### config.mk
export PLATFORM = ihp-sg13g2
export DESIGN_NAME = alu_arbiter_flat
export DESIGN_NICKNAME = d
export VERILOG_FILES = /design/src/rtl/alu_arbiter_if.sv /design/src/rtl/alu_arbiter.sv /design/src/flat_wrapper.sv
export SDC_FILE = /design/constraint.sdc
export NUM_CORES = 1
export LEC_CHECK = 0
export BUFFER_PORTS_ARGS = -buffer_cell sg13g2_buf_2
export CORE_ASPECT_RATIO = 0.6
export CORE_UTILIZATION = 35
export DETAILED_ROUTE_END_ITERATION = 8
export PLACE_DENSITY = 0.6
export SYNTH_ARGS = -nofsm -noshare
export SYNTH_HDL_FRONTEND = slang
export SYNTH_SLANG_ARGS = --single-unit
### constraint.sdc
create_clock -name clk -period 3.9 [get_ports clk]
set_input_delay 0 -clock clk [delete_from_list [all_inputs] [get_ports clk]]
set_output_delay 0 -clock clk [all_outputs]
set_load 0.02 [all_outputs]
### src/rtl/alu_arbiter_if.sv
// Bus bundle between two datapath requesters, the response consumer and the
// shared-ALU arbiter. The master side drives requests and takes responses;
// the slave side is the arbiter itself.
interface alu_arbiter_if #(
    parameter int N = 32
);
    logic         req0_valid;
    logic         req0_ready;
    logic [N-1:0] req0_a;
    logic [N-1:0] req0_b;
    logic [1:0]   req0_control;

    logic         req1_valid;
    logic         req1_ready;
    logic [N-1:0] req1_a;
    logic [N-1:0] req1_b;
    logic [1:0]   req1_control;

    logic         resp_valid;
    logic         resp_ready;
    logic         resp_id;
    logic [N-1:0] resp_result;
    logic [3:0]   resp_flags;

    modport master (
        output req0_valid, req0_a, req0_b, req0_control,
        output req1_valid, req1_a, req1_b, req1_control,
        output resp_ready,
        input  req0_ready, req1_ready,
        input  resp_valid, resp_id, resp_result, resp_flags
    );

    modport slave (
        input  req0_valid, req0_a, req0_b, req0_control,
        input  req1_valid, req1_a, req1_b, req1_control,
        input  resp_ready,
        output req0_ready, req1_ready,
        output resp_valid, resp_id, resp_result, resp_flags
    );
endinterface

### src/rtl/alu_arbiter.sv
// Shared ALU with a two-port round-robin arbiter in front and a single
// registered response slot behind it. One operation per cycle is sustained
// because a consumed slot can be refilled on the same clock edge.

// Combinational ALU: 00=add 01=sub 10=and 11=or, flags are {v,c,n,z}.
// Subtraction is a + ~b + 1, so c=1 means "no borrow" (a >= b unsigned).
module alu #(
    parameter int N = 32
) (
    input  logic [N-1:0] a,
    input  logic [N-1:0] b,
    input  logic [1:0]   control,
    output logic [N-1:0] result,
    output logic [3:0]   flags
);
    logic [N:0] sum;
    logic       v;
    logic       c;

    // Compute result, carry and signed overflow for the selected operation
    always_comb begin
        sum    = '0;
        v      = 1'b0;
        c      = 1'b0;
        result = '0;
        case (control)
            2'b00: begin
                sum    = {1'b0, a} + {1'b0, b};
                result = sum[N-1:0];
                c      = sum[N];
                v      = (a[N-1] == b[N-1]) && (result[N-1] != a[N-1]);
            end
            2'b01: begin
                sum    = {1'b0, a} + {1'b0, ~b} + {{N{1'b0}}, 1'b1};
                result = sum[N-1:0];
                c      = sum[N];
                v      = (a[N-1] != b[N-1]) && (result[N-1] != a[N-1]);
            end
            2'b10: begin
                result = a & b;
            end
            default: begin
                result = a | b;
            end
        endcase
        flags = {v, c, result[N-1], (result == '0)};
    end
endmodule

module alu_arbiter #(
    parameter int N     = 32,
    parameter int CNT_W = 16
) (
    input  logic             clk,
    input  logic             reset_n,
    alu_arbiter_if.slave     bus,
    output logic [CNT_W-1:0] op_count
);
    logic         resp_valid;
    logic         resp_id;
    logic [N-1:0] resp_result;
    logic [3:0]   resp_flags;
    logic         rr_ptr;

    logic         slot_free;
    logic         grant_valid;
    logic         grant_id;
    logic [N-1:0] alu_a;
    logic [N-1:0] alu_b;
    logic [1:0]   alu_control;
    logic [N-1:0] alu_result;
    logic [3:0]   alu_flags;

    // The slot can take a new op if it is empty or being drained this cycle
    assign slot_free = !resp_valid || bus.resp_ready;

    // Round-robin grant; a lone requester wins regardless of the pointer
    always_comb begin
        grant_valid = 1'b0;
        grant_id    = 1'b0;
        if (slot_free) begin
            if (bus.req0_valid && bus.req1_valid) begin
                grant_valid = 1'b1;
                grant_id    = rr_ptr;
            end else if (bus.req0_valid) begin
                grant_valid = 1'b1;
                grant_id    = 1'b0;
            end else if (bus.req1_valid) begin
                grant_valid = 1'b1;
                grant_id    = 1'b1;
            end
        end
    end

    assign bus.req0_ready = grant_valid && !grant_id;
    assign bus.req1_ready = grant_valid &&  grant_id;

    assign alu_a       = grant_id ? bus.req1_a       : bus.req0_a;
    assign alu_b       = grant_id ? bus.req1_b       : bus.req0_b;
    assign alu_control = grant_id ? bus.req1_control : bus.req0_control;

    alu #(.N(N)) u_alu (
        .a       (alu_a),
        .b       (alu_b),
        .control (alu_control),
        .result  (alu_result),
        .flags   (alu_flags)
    );

    // Load the response slot on acceptance, clear valid on a bare consume
    always_ff @(posedge clk) begin
        if (!reset_n) begin
            resp_valid  <= 1'b0;
            resp_id     <= 1'b0;
            resp_result <= '0;
            resp_flags  <= '0;
            rr_ptr      <= 1'b0;
            op_count    <= '0;
        end else if (grant_valid) begin
            resp_valid  <= 1'b1;
            resp_id     <= grant_id;
            resp_result <= alu_result;
            resp_flags  <= alu_flags;
            rr_ptr      <= ~grant_id;
            op_count    <= op_count + CNT_W'(1);
        end else if (bus.resp_ready) begin
            resp_valid  <= 1'b0;
        end
    end

    assign bus.resp_valid  = resp_valid;
    assign bus.resp_id     = resp_id;
    assign bus.resp_result = resp_result;
    assign bus.resp_flags  = resp_flags;
endmodule

### src/flat_wrapper.sv
// flat-port wrapper written by rule: the top's interface ports become plain ports
module alu_arbiter_flat 
#(
    parameter int N     = 32,
    parameter int CNT_W = 16
)
  (clk, reset_n, op_count, bus_req0_valid, bus_req0_a, bus_req0_b, bus_req0_control, bus_req1_valid, bus_req1_a, bus_req1_b, bus_req1_control, bus_resp_ready, bus_req0_ready, bus_req1_ready, bus_resp_valid, bus_resp_id, bus_resp_result, bus_resp_flags);
  alu_arbiter_if #(.N(N)) bus_i ();
  input  logic clk;
  input  logic reset_n;
  output logic [CNT_W-1:0] op_count;
  input wire logic [$bits(bus_i.req0_valid)-1:0] bus_req0_valid;
  input wire logic [$bits(bus_i.req0_a)-1:0] bus_req0_a;
  input wire logic [$bits(bus_i.req0_b)-1:0] bus_req0_b;
  input wire logic [$bits(bus_i.req0_control)-1:0] bus_req0_control;
  input wire logic [$bits(bus_i.req1_valid)-1:0] bus_req1_valid;
  input wire logic [$bits(bus_i.req1_a)-1:0] bus_req1_a;
  input wire logic [$bits(bus_i.req1_b)-1:0] bus_req1_b;
  input wire logic [$bits(bus_i.req1_control)-1:0] bus_req1_control;
  input wire logic [$bits(bus_i.resp_ready)-1:0] bus_resp_ready;
  output wire logic [$bits(bus_i.req0_ready)-1:0] bus_req0_ready;
  output wire logic [$bits(bus_i.req1_ready)-1:0] bus_req1_ready;
  output wire logic [$bits(bus_i.resp_valid)-1:0] bus_resp_valid;
  output wire logic [$bits(bus_i.resp_id)-1:0] bus_resp_id;
  output wire logic [$bits(bus_i.resp_result)-1:0] bus_resp_result;
  output wire logic [$bits(bus_i.resp_flags)-1:0] bus_resp_flags;
  assign bus_i.req0_valid = bus_req0_valid;
  assign bus_i.req0_a = bus_req0_a;
  assign bus_i.req0_b = bus_req0_b;
  assign bus_i.req0_control = bus_req0_control;
  assign bus_i.req1_valid = bus_req1_valid;
  assign bus_i.req1_a = bus_req1_a;
  assign bus_i.req1_b = bus_req1_b;
  assign bus_i.req1_control = bus_req1_control;
  assign bus_i.resp_ready = bus_resp_ready;
  assign bus_req0_ready = bus_i.req0_ready;
  assign bus_req1_ready = bus_i.req1_ready;
  assign bus_resp_valid = bus_i.resp_valid;
  assign bus_resp_id = bus_i.resp_id;
  assign bus_resp_result = bus_i.resp_result;
  assign bus_resp_flags = bus_i.resp_flags;
  alu_arbiter #(.N(N), .CNT_W(CNT_W)) u_core (.clk(clk), .reset_n(reset_n), .bus(bus_i), .op_count(op_count));
endmodule
==> impl_results.rst, run 1 <==
.. list-table::
   :header-rows: 1

   * - Metric
     - Value
   * - Number of buffers created by CTS
     - 9
   * - Number of antenna violations at the first check in global routing
     - 0
   * - Setup-failing EPs final
     - 0
   * - Overflow left after global routing
     - 0
   * - Share of the synthesized area in the top cell type
     - around 14%
   * - Setup repair after global routing missed its margin
     - no
   * - Post-Route Skew
     - around 0.0027 ns
   * - Fin worst setup slack
     - 0.272 ns
   * - Critical path arrival
     - roughly 3.7 ns
   * - Die W
     - ~330 µm
   * - Netlist area before placement
     - ~0.019 mm²
   * - Most numerous cell in the Yosys netlist
     - o21ai_1
   * - Clock Latency Late Sink
     - approximately 0.16 ns
   * - Switch Pwr
     - 917 µW
   * - Number of max-fanout violations in the final report
     - 0
   * - Last weighted congestion value of the routability-driven placer
     - approximately 0.56
   * - Hold-fix buffers at CTS
     - 0
   * - Maximum operating frequency
     - about 280 MHz
   * - Biggest area consumer among synthesized cells
     - dfrbpq_1
   * - Worst Path Max Fanout
     - 8
   * - Clk root buf
     - buf_16
   * - Number of iterations in the first detailed-routing pass
     - 4
   * - Wire length of the first global-routing pass
     - 85900 µm
   * - Total length of routed wires
     - just under 60000 µm
   * - Number of input and output port buffers inserted
     - approximately 190
   * - Share of total power consumed by net switching
     - 36.5%
   * - Pin count of the biggest net entering global routing
     - 9
   * - Worst slew pin tran
     - roughly 0.46 ns
   * - Synth Warn #
     - 1
   * - Antenna diodes
     - 0
   * - Kind of critical path
     - flip-flop to flip-flop
   * - Pwr per Cell Area
     - roughly 130 mW/mm²
   * - Fill cell instance count of the final layout
     - 3615
   * - CP required
     - 3.94 ns
   * - Count of state elements after synthesis
     - 54
   * - Fraction of layout instances using a drive strength above 1
     - 13.0%
   * - Leakage component of the power
     - between 2000 and 2500 nW
   * - Total vias in the final route
     - around 12000
   * - H-Tree Level Count
     - 3
   * - DRC errors left
     - 0
   * - TAP cells
     - 0
   * - Final hold violations
     - 0
   * - Synthesized area per cell
     - roughly 11 µm²
   * - Number of maximum-capacitance constraint violations
     - 0
   * - Min Hold Slack
     - 0.0931 ns
   * - Worst setup slack before clock tree synthesis
     - around 0.22 ns
   * - Via count of the first global-routing pass
     - approximately 12000
   * - TritonCTS clock tree
     - built
   * - Main synth FF type
     - dfrbpq_1
   * - Final worst-path cycle share
     - a little over 90%
   * - Min-delay worst type
     - primary input to flip-flop
   * - Status
     - finished, final reports clean
   * - Routed wire length per instance
     - 31.8 µm
   * - Count of mapped cells out of synthesis
     - about 1700
   * - Final net count
     - approximately 2000
   * - PnR Total Power
     - 2.51 mW
   * - Total routing resource utilization after global routing
     - 10.3%
   * - Bufs on Longest Clock Path
     - 2
   * - Count of unique library cells instantiated by Yosys
     - about 40
   * - Clock Power Share
     - between 20% and 30%
   * - Layout overhead on the synthesized area
     - 6.86%
   * - CTS clk-pin slew, worst paths
     - approximately 0.020 ns
   * - Top-Level Pins
     - between 150 and 200
   * - Most frequent cells after synthesis
     - o21ai_1 (162), nor2_1 (157), nand2_1 (148), a21oi_1 (141), buf_1 (124)
   * - Final number of max-transition violations
     - 0
   * - Post-CTS resize count
     - 0
   * - Mean number of vias per cell
     - between 6 and 7
   * - Die Footprint
     - 0.0714 mm²
   * - Detailed Route Iter0 Violations
     - ~800
   * - Internal portion of total power
     - between 1.5 and 2 mW
   * - Final total negative setup slack
     - 0 ns
   * - Total core area
     - ~0.053 mm²
   * - VDD IR-drop max
     - 2.84 mV
   * - Logic pwr share
     - 46.7%
   * - Final ANT Viol Nets
     - 0
   * - Share of the yosys chip area belonging to registers
     - 14.1%
   * - Main area contributors after synthesis
     - dfrbpq_1 (14%), o21ai_1 (7.9%), mux2_1 (7.8%), a21oi_1 (6.8%), nor2_1 (6.1%)
   * - Endpoint type of the worst setup path
     - flip-flop
   * - Minimum clock period
     - 3.63 ns
   * - Portion of total power attributed to sequential cells
     - between 30% and 40%
   * - Worst max-slew margin expressed relative to the limit
     - between 80% and 90%
   * - Std cell rows
     - between 40 and 50
   * - Die H
     - roughly 210 µm
   * - HPWL after DPL
     - about 49000 µm
   * - Critical path launch point type
     - flip-flop
   * - TritonCTS sink count
     - 54
   * - Initial core utilization
     - 35.3%
-- through the flow --
stage / std cells / area (µm²) / utilization, %
5_1_grt: 1814 / 20000 / 37.8
6_report: 1814 / 20000 / 37.8
4_1_cts: 1810 / 20000 / 37.7
3_3_place_gp: 1799 / 19500 / 36.9
2_1_floorplan: 1711 / 19100 / -
3_5_place_dp: 1799 / 19500 / 36.9
-- cells by family after synthesis --
group / after synthesis / synth area share [%]
buf+inv: 291 / 13.8
flops: 54 / 14.1
xor+xnor: 52 / 4.03
mux: 83 / 8.17
simple gates: 743 / 36.0
compound gates: 434 / 23.9
other cells: 1 / 0.0388
-- layout by cell type, fill, tap and decap left out, types with 24 or more instances in the layout --
| cell | count |
|---|---|
| nand2_1 | 148 |
| tiehi | 54 |
| xor2_1 | 24 |
| buf_2 | 197 |
| o21ai_1 | 162 |
| dfrbpq_1 | 54 |
| a221oi_1 | 51 |
| nand4_1 | 34 |
| nor2b_1 | 36 |
| a21o_1 | 46 |
| a22oi_1 | 27 |
| a21oi_1 | 141 |
| mux2_1 | 80 |
| nand2b_1 | 47 |
| nand3_1 | 74 |
| buf_1 | 122 |
| xnor2_1 | 28 |
| nor2_1 | 157 |
| and2_1 | 61 |
| inv_1 | 63 |
| nor3_1 | 54 |
-- power groups by stage --
stage / combinational [mW] / sequential [mW] / clock, mW
finish: 1.17 / 0.832 / 0.506
detailed placement: 1.14 / 0.838 / 0
global route: 1.28 / 0.836 / 0.541
global placement: 1.13 / 0.837 / 0
floorplan: 0.824 / 0.863 / 0
CTS: 1.14 / 0.833 / 0.516
-- critical path, cell delays in order (launching register included) --
cell      delay, ns
dfrbpq_1       0.19
nand2b_2       0.11
nand3_1        0.08
buf_4          0.11
buf_8          0.09
buf_1          0.19
buf_1          0.21
mux2_1         0.20
and4_1         0.22
buf_1          0.18
nand3_1        0.11
o21ai_1        0.24
a21oi_1        0.14
a221oi_1       0.32
mux2_1         0.24
a221oi_1       0.19
nand4_1        0.18
nor4_2         0.21
nand4_1        0.16
o21ai_1        0.10
-- path summary, 6_finish.rpt --
check,from,end,slack (ns),cells after the start
setup / recovery,u_core.bus.resp_valid,u_core.bus.resp_flags[0],0.27,19
hold / removal,bus_req0_valid,u_core.bus.resp_valid,0.09,3
setup reg to reg,u_core.bus.resp_valid,u_core.bus.resp_flags[0],0.27,19
hold reg to reg,u_core.bus.resp_flags[0],u_core.bus.resp_flags[0],0.29,2
-- layer usage --
metal	vias to the layer above	track usage (%)	wire, µm
Metal3	361	19.6	30300
Metal5	-	0.0478	128
Metal2	5599	21.8	25600
Metal1	6024	-	-
Metal4	11	0.0427	1640
-- registers in the layout, indices dropped and copies added, names as in the netlist --
signal                  count
u_core.bus.resp_flags       4
u_core.op_count            16
u_core.bus.resp_result     31
u_core.rr_ptr               1
u_core.bus.resp_id          1
u_core.bus.resp_valid       1
-- area by class of cell --
type / count / area (µm²) / area share, %
Inverter: 62 / 343 / 1.72
Sequential cell: 54 / 2650 / 13.2
Multi-Input combinational cell: 1312 / 13500 / 67.4
Tie cell: 54 / 392 / 1.96
Clock buffer: 9 / 408 / 2.04
Timing Repair Buffer: 321 / 2710 / 13.6
Clock inverter: 2 / 10.9 / 0.0544
-- what timing repair did --
| item | 4_1_cts | 5_1_grt |
|---|---|---|
| endpoints found under the setup margin | 0 | 2 |
| setup buffers | 0 | 4 |
| endpoints found under the hold margin | 0 | 0 |
Power figures use the tool's default switching activity.
==> inputs of run 2 (changes only) <==
==> constraint.sdc (replaced) <==
create_clock -name clk -period 3.9 [get_ports clk]
set_input_delay 0.195 -clock clk [delete_from_list [all_inputs] [get_ports clk]]
set_output_delay 0.195 -clock clk [all_outputs]
set_load 0.02 [all_outputs]
==> run 2 against run 1 <==
Utilization about the same. Power is 0.21% lower. Flip-flop and latch count is the same. Worst setup slack worse by 0.073 ns. Highest routed layer unchanged. Largest cell class unchanged. Sequential share of layout area hardly changed. Largest power group unchanged. Global-route usage decreased by 0.096 points. Count of clock-buffer cells in the layout unchanged. Design area hardly changed. Register-to-register slack got worse by 0.07 ns. Via count barely moved.
==> impl_results.rst, run 2 (same netlist as run 1, synthesis figures left out) <==
.. list-table::
   :header-rows: 1

   * - Metric
     - Value
   * - Cell-by-cell listing of the critical path
     - nand2b_2, nand3_1, buf_2, buf_1, nor4_1, nor3_1, nand4_1, buf_1, a21o_1, o21ai_1, nand3b_1, a221oi_1, mux2_1, a221oi_1, nand4_1, nor4_2, nand4_1, o21ai_1 (was nand2b_2, nand3_1, buf_4, buf_8, buf_1, buf_1, mux2_1, and4_1, buf_1, nand3_1, o21ai_1, a21oi_1, a221oi_1, mux2_1, a221oi_1, nand4_1, nor4_2, nand4_1, o21ai_1)
   * - Most frequent CP cell
     - nand4_1 (was buf_1)
   * - Hold Crit Endpoint
     - u_core.bus.resp_result[30] (was u_core.bus.resp_valid)
   * - Number of iterations in the first detailed-routing pass
     - 5 (was 4)
   * - Final total negative setup slack
     - 0 ns (unchanged)
   * - Minimum clock period
     - 3.70 ns (was 3.63 ns)
   * - Detailed Route Iter0 Violations
     - 737 (was 818)
   * - Die W
     - 334 µm (unchanged)
   * - TAP cells
     - 0 (unchanged)
   * - CTS clk-pin slew, worst paths
     - 0.02 ns (about the same)
   * - Min Hold Slack
     - 0.263 ns (was 0.0931 ns)
   * - Fill cell instance count of the final layout
     - 3614 (was 3615)
   * - Register name with the most flops
     - u_core.bus.resp_result (unchanged)
   * - Total length of routed wires
     - 57700 µm (about the same)
   * - Worst reg-to-reg setup slack
     - 0.20 ns (was 0.27 ns)
   * - Total core area
     - 0.0530 mm² (unchanged)
   * - Critical path arrival
     - 3.73 ns (was 3.66 ns)
   * - Worst max-slew margin expressed relative to the limit
     - 75.1% (was 81.5%)
   * - Final hold violations
     - 0 (unchanged)
   * - PnR Total Power
     - 2.51 mW (about the same)
   * - Number of max-fanout violations in the final report
     - 0 (unchanged)
   * - Design area
     - 0.0200 mm² (about the same)
   * - Post-placement cell area
     - 0.0196 mm² (was 0.0195 mm²)
   * - Hold path startpoint
     - reset_n (was bus_req0_valid)
   * - Worst slew pin tran
     - 0.625 ns (was 0.465 ns)
   * - Number of maximum-capacitance constraint violations
     - 0 (unchanged)
   * - DRC errors left
     - 0 (unchanged)
   * - Routed wire length per instance
     - 31.8 µm (about the same)
   * - Worst Path Max Fanout
     - 7 (was 8)
   * - Status
     - finished, final reports clean (unchanged)
   * - Cell depth of the worst hold path
     - 3 (unchanged)
   * - Die Footprint
     - 0.0714 mm² (unchanged)
   * - Final ANT Viol Nets
     - 0 (unchanged)
   * - Top-Level Pins
     - 193 (unchanged)
   * - Setup repair after global routing missed its margin
     - no (unchanged)
   * - Number of flip-flops in the largest register
     - 31 (unchanged)
   * - Overflow left after global routing
     - 0 (unchanged)
   * - Pin count of the biggest net entering global routing
     - 9 (unchanged)
   * - Last weighted congestion value of the routability-driven placer
     - 0.566 (was 0.556)
   * - Clk root buf
     - buf_16 (unchanged)
   * - Most frequent cells in the layout
     - buf_2 (204), o21ai_1 (162), nor2_1 (157), nand2_1 (148), a21oi_1 (141) (was buf_2 (197), o21ai_1 (162), nor2_1 (157), nand2_1 (148), a21oi_1 (141))
   * - Post-Route Skew
     - 0.00187 ns (was 0.00272 ns)
   * - Most frequent standard cell in the layout excluding fill and tap cells
     - buf_2 (unchanged)
   * - CP peak stage delay
     - 0.52 ns (was 0.32 ns)
   * - Registers with the highest flip-flop counts
     - u_core.bus.resp_result (31), u_core.op_count (16), u_core.bus.resp_flags (4) (unchanged)
   * - CP required
     - 3.93 ns (was 3.94 ns)
   * - Fraction of layout instances using a drive strength above 1
     - 13.3% (was 13.0%)
   * - HPWL after DPL
     - 49500 µm (about the same)
   * - Setup-failing EPs final
     - 0 (unchanged)
   * - Reg2Reg Capture Point
     - u_core.bus.resp_flags[0] (unchanged)
   * - H-Tree Level Count
     - 3 (unchanged)
   * - Kind of critical path
     - flip-flop to flip-flop (unchanged)
   * - Initial core utilization
     - 35.3% (unchanged)
   * - Number of antenna violations at the first check in global routing
     - 0 (unchanged)
   * - Wire length of the first global-routing pass
     - 85500 µm (was 85900 µm)
   * - Layout overhead on the synthesized area
     - 6.92% (was 6.86%)
   * - Cell count of the worst reg-to-reg path
     - 18 (was 19)
   * - Endpoint type of the worst setup path
     - flip-flop (unchanged)
   * - Die H
     - 214 µm (unchanged)
   * - Critical path launch point type
     - flip-flop (unchanged)
   * - TritonCTS sink count
     - 54 (unchanged)
   * - Buffering stage count on the worst path with inverters included
     - 3 (was 5)
   * - Total vias in the final route
     - 12000 (about the same)
   * - Total routing resource utilization after global routing
     - 10.3% (about the same)
   * - Maximum operating frequency
     - 270 MHz (was 276 MHz)
   * - Mean number of vias per cell
     - 6.61 (about the same)
   * - Clock Latency Late Sink
     - 0.16 ns (about the same)
   * - Number of input and output port buffers inserted
     - 192 (unchanged)
   * - Buffers inserted during post-CTS setup optimization
     - 0 (unchanged)
   * - Leakage component of the power
     - 2120 nW (about the same)
   * - Std cell rows
     - 47 (unchanged)
   * - Cell with the largest stage delay on the worst path
     - nor3_1 (was a221oi_1)
   * - TritonCTS clock tree
     - built (unchanged)
   * - Pwr per Cell Area
     - 125 mW/mm² (was 126 mW/mm²)
   * - Min-delay worst type
     - primary input to flip-flop (unchanged)
   * - Number of buffers created by CTS
     - 9 (unchanged)
   * - Final number of max-transition violations
     - 0 (unchanged)
   * - Antenna diodes
     - 0 (unchanged)
   * - Post-CTS resize count
     - 0 (unchanged)
   * - Hold-fix buffers at CTS
     - 0 (unchanged)
   * - Final net count
     - 1952 (was 1951)
   * - Cell family contributing the most delay on the critical path
     - simple AND/OR/NAND/NOR gates (unchanged)
   * - Final worst-path cycle share
     - 94.9% (was 93.0%)
   * - VDD IR-drop max
     - 2.17 mV (was 2.84 mV)
   * - Worst reg2reg startpoint
     - u_core.rr_ptr (was u_core.bus.resp_valid)
   * - Via count of the first global-routing pass
     - 12100 (was 12200)
   * - Bufs on Longest Clock Path
     - 2 (unchanged)
## run 2: cell types whose count changed in the layout (fill, tap and decap cells not counted), sizes merged
cell / previous run / this run
buf: 330 / 331
## run 2: routing by layer
layer / routed length (µm) / vias up / share of wire (%) / GRT usage, %
Metal1: - / 6030 / - / -
Metal2: 25500 / 5584 / 44 / 21.4
Metal3: 30300 / 364 / 52 / 19.6
Metal4: 1860 / 11 / 3.2 / 0.134
Metal5: 83 / - / 0.14 / 0
## run 2: how the worst max path moves through the flow
stage | slack [ns] | start | cells after the start | endpoint
after floorplan | 1.13 | bus_resp_ready | 21 | u_core.bus.resp_flags[0]
final | 0.20 | u_core.rr_ptr | 18 | u_core.bus.resp_flags[0]
after CTS | 0.36 | u_core.rr_ptr | 18 | u_core.bus.resp_flags[0]
after global placement | 0.36 | bus_resp_ready | 19 | u_core.bus.resp_flags[0]
after global routing | 0.03 | u_core.rr_ptr | 18 | u_core.bus.resp_flags[1]
after detailed placement | 0.33 | bus_resp_ready | 21 | u_core.bus.resp_flags[1]
## run 2: final cells by class
| type | count | area [µm²] | share of cell area, % |
|---|---|---|---|
| flip-flops and latches | 54 | 2650 | 13.2 |
| inverters | 62 | 343 | 1.71 |
| multi-input cells | 1312 | 13500 | 67.4 |
| clock inverters | 2 | 10.9 | 0.0544 |
| clock buffers | 9 | 408 | 2.04 |
| tie cells | 54 | 392 | 1.96 |
| repair buffers | 322 | 2720 | 13.6 |
## run 2: report_power, final
| part | internal, mW | switching, mW |
|---|---|---|
| clock | 0.337 | 0.162 |
| sequential | 0.815 | 0.0181 |
| combinational | 0.438 | 0.733 |
| total | 1.59 | 0.913 |
## run 2: stage by stage
| step | util [%] | worst slack [ns] | instances |
|---|---|---|---|
| floorplan | - | 1.13 | 1711 |
| global placement | 37.0 | 0.365 | 1804 |
| detailed placement | 37.0 | 0.335 | 1804 |
| CTS | 37.8 | 0.359 | 1815 |
| global route | 37.8 | 0.0274 | 1815 |
| finish | 37.8 | 0.199 | 1815 |
## run 2: worst reg2reg max path, stage delays in order, from the launching register on
cell and delay [ns]:
dfrbpq_1 0.18, nand2b_2 0.15, nand3_1 0.11, buf_2 0.19, buf_1 0.16, nor4_1 0.07
nor3_1 0.52, nand4_1 0.21, buf_1 0.14, a21o_1 0.20, o21ai_1 0.12, nand3b_1 0.16
a221oi_1 0.24, mux2_1 0.22, a221oi_1 0.22, nand4_1 0.20, nor4_2 0.21, nand4_1 0.16
o21ai_1 0.11
==> inputs of run 3 (changes only) <==
- ABC_AREA: not set -> 1
- PLACE_DENSITY: 0.6 -> 0.64
==> run 3 against run 2 <==
First-iteration DRC count decreased by 60%. Worst hold slack better by 0.026 ns. Final cell count down 23%. Synthesized area down 39%. Clock power fell by 36%. Combinational power fell by 26%. Via count is 37% lower. Wire length down 46%. Critical endpoint unchanged. Largest cell class unchanged. Highest routed layer is now Metal4.
==> impl_results.rst, run 3 <==
.. list-table::
   :header-rows: 1

   * - Metric
     - Value
   * - Status
     - finished, final reports clean (unchanged)
   * - Portion of total power attributed to sequential cells
     - 41.4% (was 33.3%)
   * - Buffering stage count on the worst path with inverters included
     - 5 (was 3)
   * - Count of mapped cells out of synthesis
     - 1083 (was 1658)
   * - Fill cell instance count of the final layout
     - 2094 (was 3614)
   * - PnR Total Power
     - 2.01 mW (was 2.51 mW)
   * - Combinational family with the most area after synthesis
     - simple AND/OR/NAND/NOR gates (unchanged)
   * - Layout overhead on the synthesized area
     - 24.7% (was 6.92%)
   * - Final worst-path cycle share
     - 93.6% (was 94.9%)
   * - Synth Warn #
     - 1 (unchanged)
   * - Number of antenna violations at the first check in global routing
     - 0 (unchanged)
   * - Most frequent cells after synthesis
     - nand2_1 (154), nor2_1 (139), o21ai_1 (133), inv_1 (117), a21oi_1 (108) (was o21ai_1 (162), nor2_1 (157), nand2_1 (148), a21oi_1 (141), buf_1 (124))
   * - Number of maximum-capacitance constraint violations
     - 0 (unchanged)
   * - Share of total power consumed by net switching
     - 35.2% (was 36.4%)
   * - Number of iterations in the first detailed-routing pass
     - 4 (was 5)
   * - Worst slew pin tran
     - 0.302 ns (was 0.625 ns)
   * - VDD IR-drop max
     - 2.32 mV (was 2.17 mV)
   * - Cell with the largest stage delay on the worst path
     - dfrbpq_2 (was nor3_1)
   * - Leakage component of the power
     - 1140 nW (was 2120 nW)
   * - Reg2Reg Capture Point
     - u_core.bus.resp_flags[0] (unchanged)
   * - Detailed Route Iter0 Violations
     - 294 (was 737)
   * - Register name with the most flops
     - u_core.bus.resp_result (unchanged)
   * - CP required
     - 3.96 ns (was 3.93 ns)
   * - Most numerous cell in the Yosys netlist
     - nand2_1 (was o21ai_1)
   * - Total routing resource utilization after global routing
     - 8.43% (was 10.3%)
   * - Last weighted congestion value of the routability-driven placer
     - 0.523 (was 0.566)
   * - Post-synthesis share of cell area spent on xor and xnor gates
     - 1.53% (was 4.03%)
   * - Critical path arrival
     - 3.71 ns (was 3.73 ns)
   * - Routed wire length per instance
     - 22.3 µm (was 31.8 µm)
   * - Most frequent CP cell
     - nand2_2 (was nand4_1)
   * - Cell depth of the worst hold path
     - 3 (unchanged)
   * - Worst max-slew margin expressed relative to the limit
     - 88.0% (was 75.1%)
   * - Hold Crit Endpoint
     - u_core.bus.resp_id (was u_core.bus.resp_result[30])
   * - Worst Path Max Fanout
     - 8 (was 7)
   * - Share of the yosys chip area belonging to registers
     - 23.2% (was 14.1%)
   * - Hold-fix buffers at CTS
     - 0 (unchanged)
   * - Worst reg2reg startpoint
     - u_core.rr_ptr (unchanged)
   * - Initial core utilization
     - 36.0% (was 35.3%)
   * - Clock Power Share
     - 15.9% (was 20.0%)
   * - Final ANT Viol Nets
     - 0 (unchanged)
   * - CTS clk-pin slew, worst paths
     - 0.03 ns (was 0.02 ns)
   * - Netlist area before placement
     - 0.0114 mm² (was 0.0187 mm²)
   * - Final number of max-transition violations
     - 0 (unchanged)
   * - Main synth FF type
     - dfrbpq_1 (unchanged)
   * - Switch Pwr
     - 708 µW (was 913 µW)
   * - Internal portion of total power
     - 1.30 mW (was 1.59 mW)
   * - Mux contribution to synthesized area
     - 0% (was 8.17%)
   * - Maximum operating frequency
     - 274 MHz (was 270 MHz)
   * - Count of state elements after synthesis
     - 54 (unchanged)
   * - Post-Route Skew
     - 0.00323 ns (was 0.00187 ns)
   * - Setup repair after global routing missed its margin
     - yes (was no)
   * - Number of flip-flops in the largest register
     - 31 (unchanged)
   * - Cell count of the worst reg-to-reg path
     - 45 (was 18)
   * - Die Footprint
     - 0.0468 mm² (was 0.0714 mm²)
   * - Main area contributors after synthesis
     - dfrbpq_1 (23%), o21ai_1 (11%), nand2_1 (9.8%), nor2_1 (8.9%), a21oi_1 (8.6%) (was dfrbpq_1 (14%), o21ai_1 (7.9%), mux2_1 (7.8%), a21oi_1 (6.8%), nor2_1 (6.1%))
   * - Logic pwr share
     - 42.8% (was 46.8%)
   * - Most frequent standard cell in the layout excluding fill and tap cells
     - buf_2 (unchanged)
   * - Basic-gate share of the synthesized area counting and, or, nand and nor cells
     - 44.6% (was 36.0%)
   * - Hold path startpoint
     - reset_n (unchanged)
   * - Final total negative setup slack
     - 0 ns (unchanged)
   * - Minimum clock period
     - 3.65 ns (was 3.70 ns)
   * - Pwr per Cell Area
     - 142 mW/mm² (was 125 mW/mm²)
   * - Top-Level Pins
     - 193 (unchanged)
   * - HPWL after DPL
     - 26800 µm (was 49500 µm)
   * - Antenna diodes
     - 0 (unchanged)
   * - TritonCTS clock tree
     - built (unchanged)
   * - Number of max-fanout violations in the final report
     - 0 (unchanged)
   * - Die H
     - 175 µm (was 214 µm)
   * - Pin count of the biggest net entering global routing
     - 9 (unchanged)
   * - Final net count
     - 1540 (was 1952)
   * - Final hold violations
     - 0 (unchanged)
   * - Biggest area consumer among synthesized cells
     - dfrbpq_1 (unchanged)
   * - CP peak stage delay
     - 0.19 ns (was 0.52 ns)
   * - Clk root buf
     - buf_8 (was buf_16)
   * - Mean number of vias per cell
     - 5.35 (was 6.61)
   * - Most frequent cells in the layout
     - buf_2 (197), nand2_1 (141), nor2_1 (137), o21ai_1 (133), inv_1 (118) (was buf_2 (204), o21ai_1 (162), nor2_1 (157), nand2_1 (148), a21oi_1 (141))
   * - Via count of the first global-routing pass
     - 7489 (was 12100)
   * - Overflow left after global routing
     - 0 (unchanged)
   * - Min-delay worst type
     - primary input to flip-flop (unchanged)
   * - Bufs on Longest Clock Path
     - 2 (unchanged)
   * - Number of input and output port buffers inserted
     - 192 (unchanged)
   * - Fraction of layout instances using a drive strength above 1
     - 23.9% (was 13.3%)
   * - Kind of critical path
     - flip-flop to flip-flop (unchanged)
   * - Endpoint type of the worst setup path
     - flip-flop (unchanged)
   * - Clock Latency Late Sink
     - 0.18 ns (was 0.16 ns)
   * - Critical path launch point type
     - flip-flop (unchanged)
   * - Synthesized area per cell
     - 10.5 µm² (was 11.3 µm²)
   * - Total length of routed wires
     - 31300 µm (was 57700 µm)
   * - Share of the synthesized area in the top cell type
     - 23.2% (was 14.1%)
   * - Registers with the highest flip-flop counts
     - u_core.bus.resp_result (31), u_core.op_count (16), u_core.bus.resp_flags (4) (unchanged)
   * - Std cell rows
     - 36 (was 47)
   * - Total core area
     - 0.0316 mm² (was 0.0530 mm²)
   * - Wire length of the first global-routing pass
     - 47100 µm (was 85500 µm)
   * - Worst reg-to-reg setup slack
     - 0.25 ns (was 0.20 ns)
   * - DRC errors left
     - 0 (unchanged)
   * - H-Tree Level Count
     - 3 (unchanged)
   * - Total vias in the final route
     - 7502 (was 12000)
   * - TAP cells
     - 0 (unchanged)
   * - Cell family contributing the most delay on the critical path
     - simple AND/OR/NAND/NOR gates (unchanged)
   * - Fraction of the mapped netlist area in compound gates
     - 20.6% (was 23.9%)
   * - Number of buffers created by CTS
     - 9 (unchanged)
   * - TritonCTS sink count
     - 54 (unchanged)
   * - Die W
     - 268 µm (was 334 µm)
   * - Setup-failing EPs final
     - 0 (unchanged)
   * - Count of unique library cells instantiated by Yosys
     - 33 (was 41)
[run 3: logic make-up after synthesis]
logic type,count (synthesis)
XOR/XNOR,12
other,1
flip-flops,54
AO/OA/AOI/OAI,254
buffers and inverters,167
AND/OR/NAND/NOR,595
[run 3: worst max path at each step]
| stage | from | endpoint | slack (ns) | cells past startpoint |
|---|---|---|---|---|
| after floorplan | u_core.bus.resp_valid | u_core.bus.resp_flags[0] | 0.74 | 34 |
| after global placement | bus_resp_ready | u_core.bus.resp_flags[0] | 0.19 | 38 |
| after detailed placement | bus_resp_ready | u_core.bus.resp_flags[0] | 0.11 | 40 |
| after CTS | u_core.bus.resp_valid | u_core.bus.resp_flags[0] | 0.17 | 38 |
| after global routing | u_core.bus.resp_valid | u_core.bus.resp_flags[0] | -0.04 | 44 |
| final | u_core.rr_ptr | u_core.bus.resp_flags[0] | 0.25 | 45 |
[run 3: metrics by stage]
stage               hold slack [ns]  instances  util [%]  area (µm²)  worst slack (ns)
detailed placement            0.304       1348      42.9       13600             0.111
global placement              0.293       1348      42.9       13600             0.188
global route                  0.296       1403      44.9       14200           -0.0405
floorplan                     0.287       1136         -       11800             0.745
finish                        0.288       1403      44.9       14200             0.251
CTS                           0.258       1359      43.6       13800             0.173
[run 3: metal layers]
layer	track usage [%]	up-vias	share of wire, %	routed length, µm
Metal5	0	-	0	0
Metal4	0.0466	0	1.4	427
Metal3	15.4	86	48	15100
Metal2	18.5	3293	50	15700
Metal1	-	4123	-	-
[run 3: layout make-up]
class	count	area, µm²	share of cell area (%)
Multi-Input combinational cell	861	7690	54.2
Sequential cell	54	2650	18.7
Timing Repair Buffer	299	2540	17.9
Inverter	124	697	4.91
Tie cell	54	392	2.76
Clock buffer	9	212	1.50
Clock inverter	2	10.9	0.0767
[run 3: timing repair]
item / in CTS / in global routing
gates resized for setup: 0 / 27
setup buffers: 0 / 44
setup endpoints to repair: 0 / 5
[run 3: worst register-to-register path, delay by kind of cell (launching register included)]
family                 cells  stage delay (ns)
AO/OA/AOI/OAI              3             0.46
buffers and inverters      5             0.30
flip-flops                 1             0.19
AND/OR/NAND/NOR           37             2.60
[run 3: power by group through the flow]
stage | clock network [mW] | registers, mW | logic, mW
after global routing | 0.350 | 0.836 | 0.957
final | 0.319 | 0.833 | 0.861
after CTS | 0.329 | 0.832 | 0.811
after detailed placement | 0 | 0.840 | 0.808
after global placement | 0 | 0.839 | 0.799
after floorplan | 0 | 0.863 | 0.545
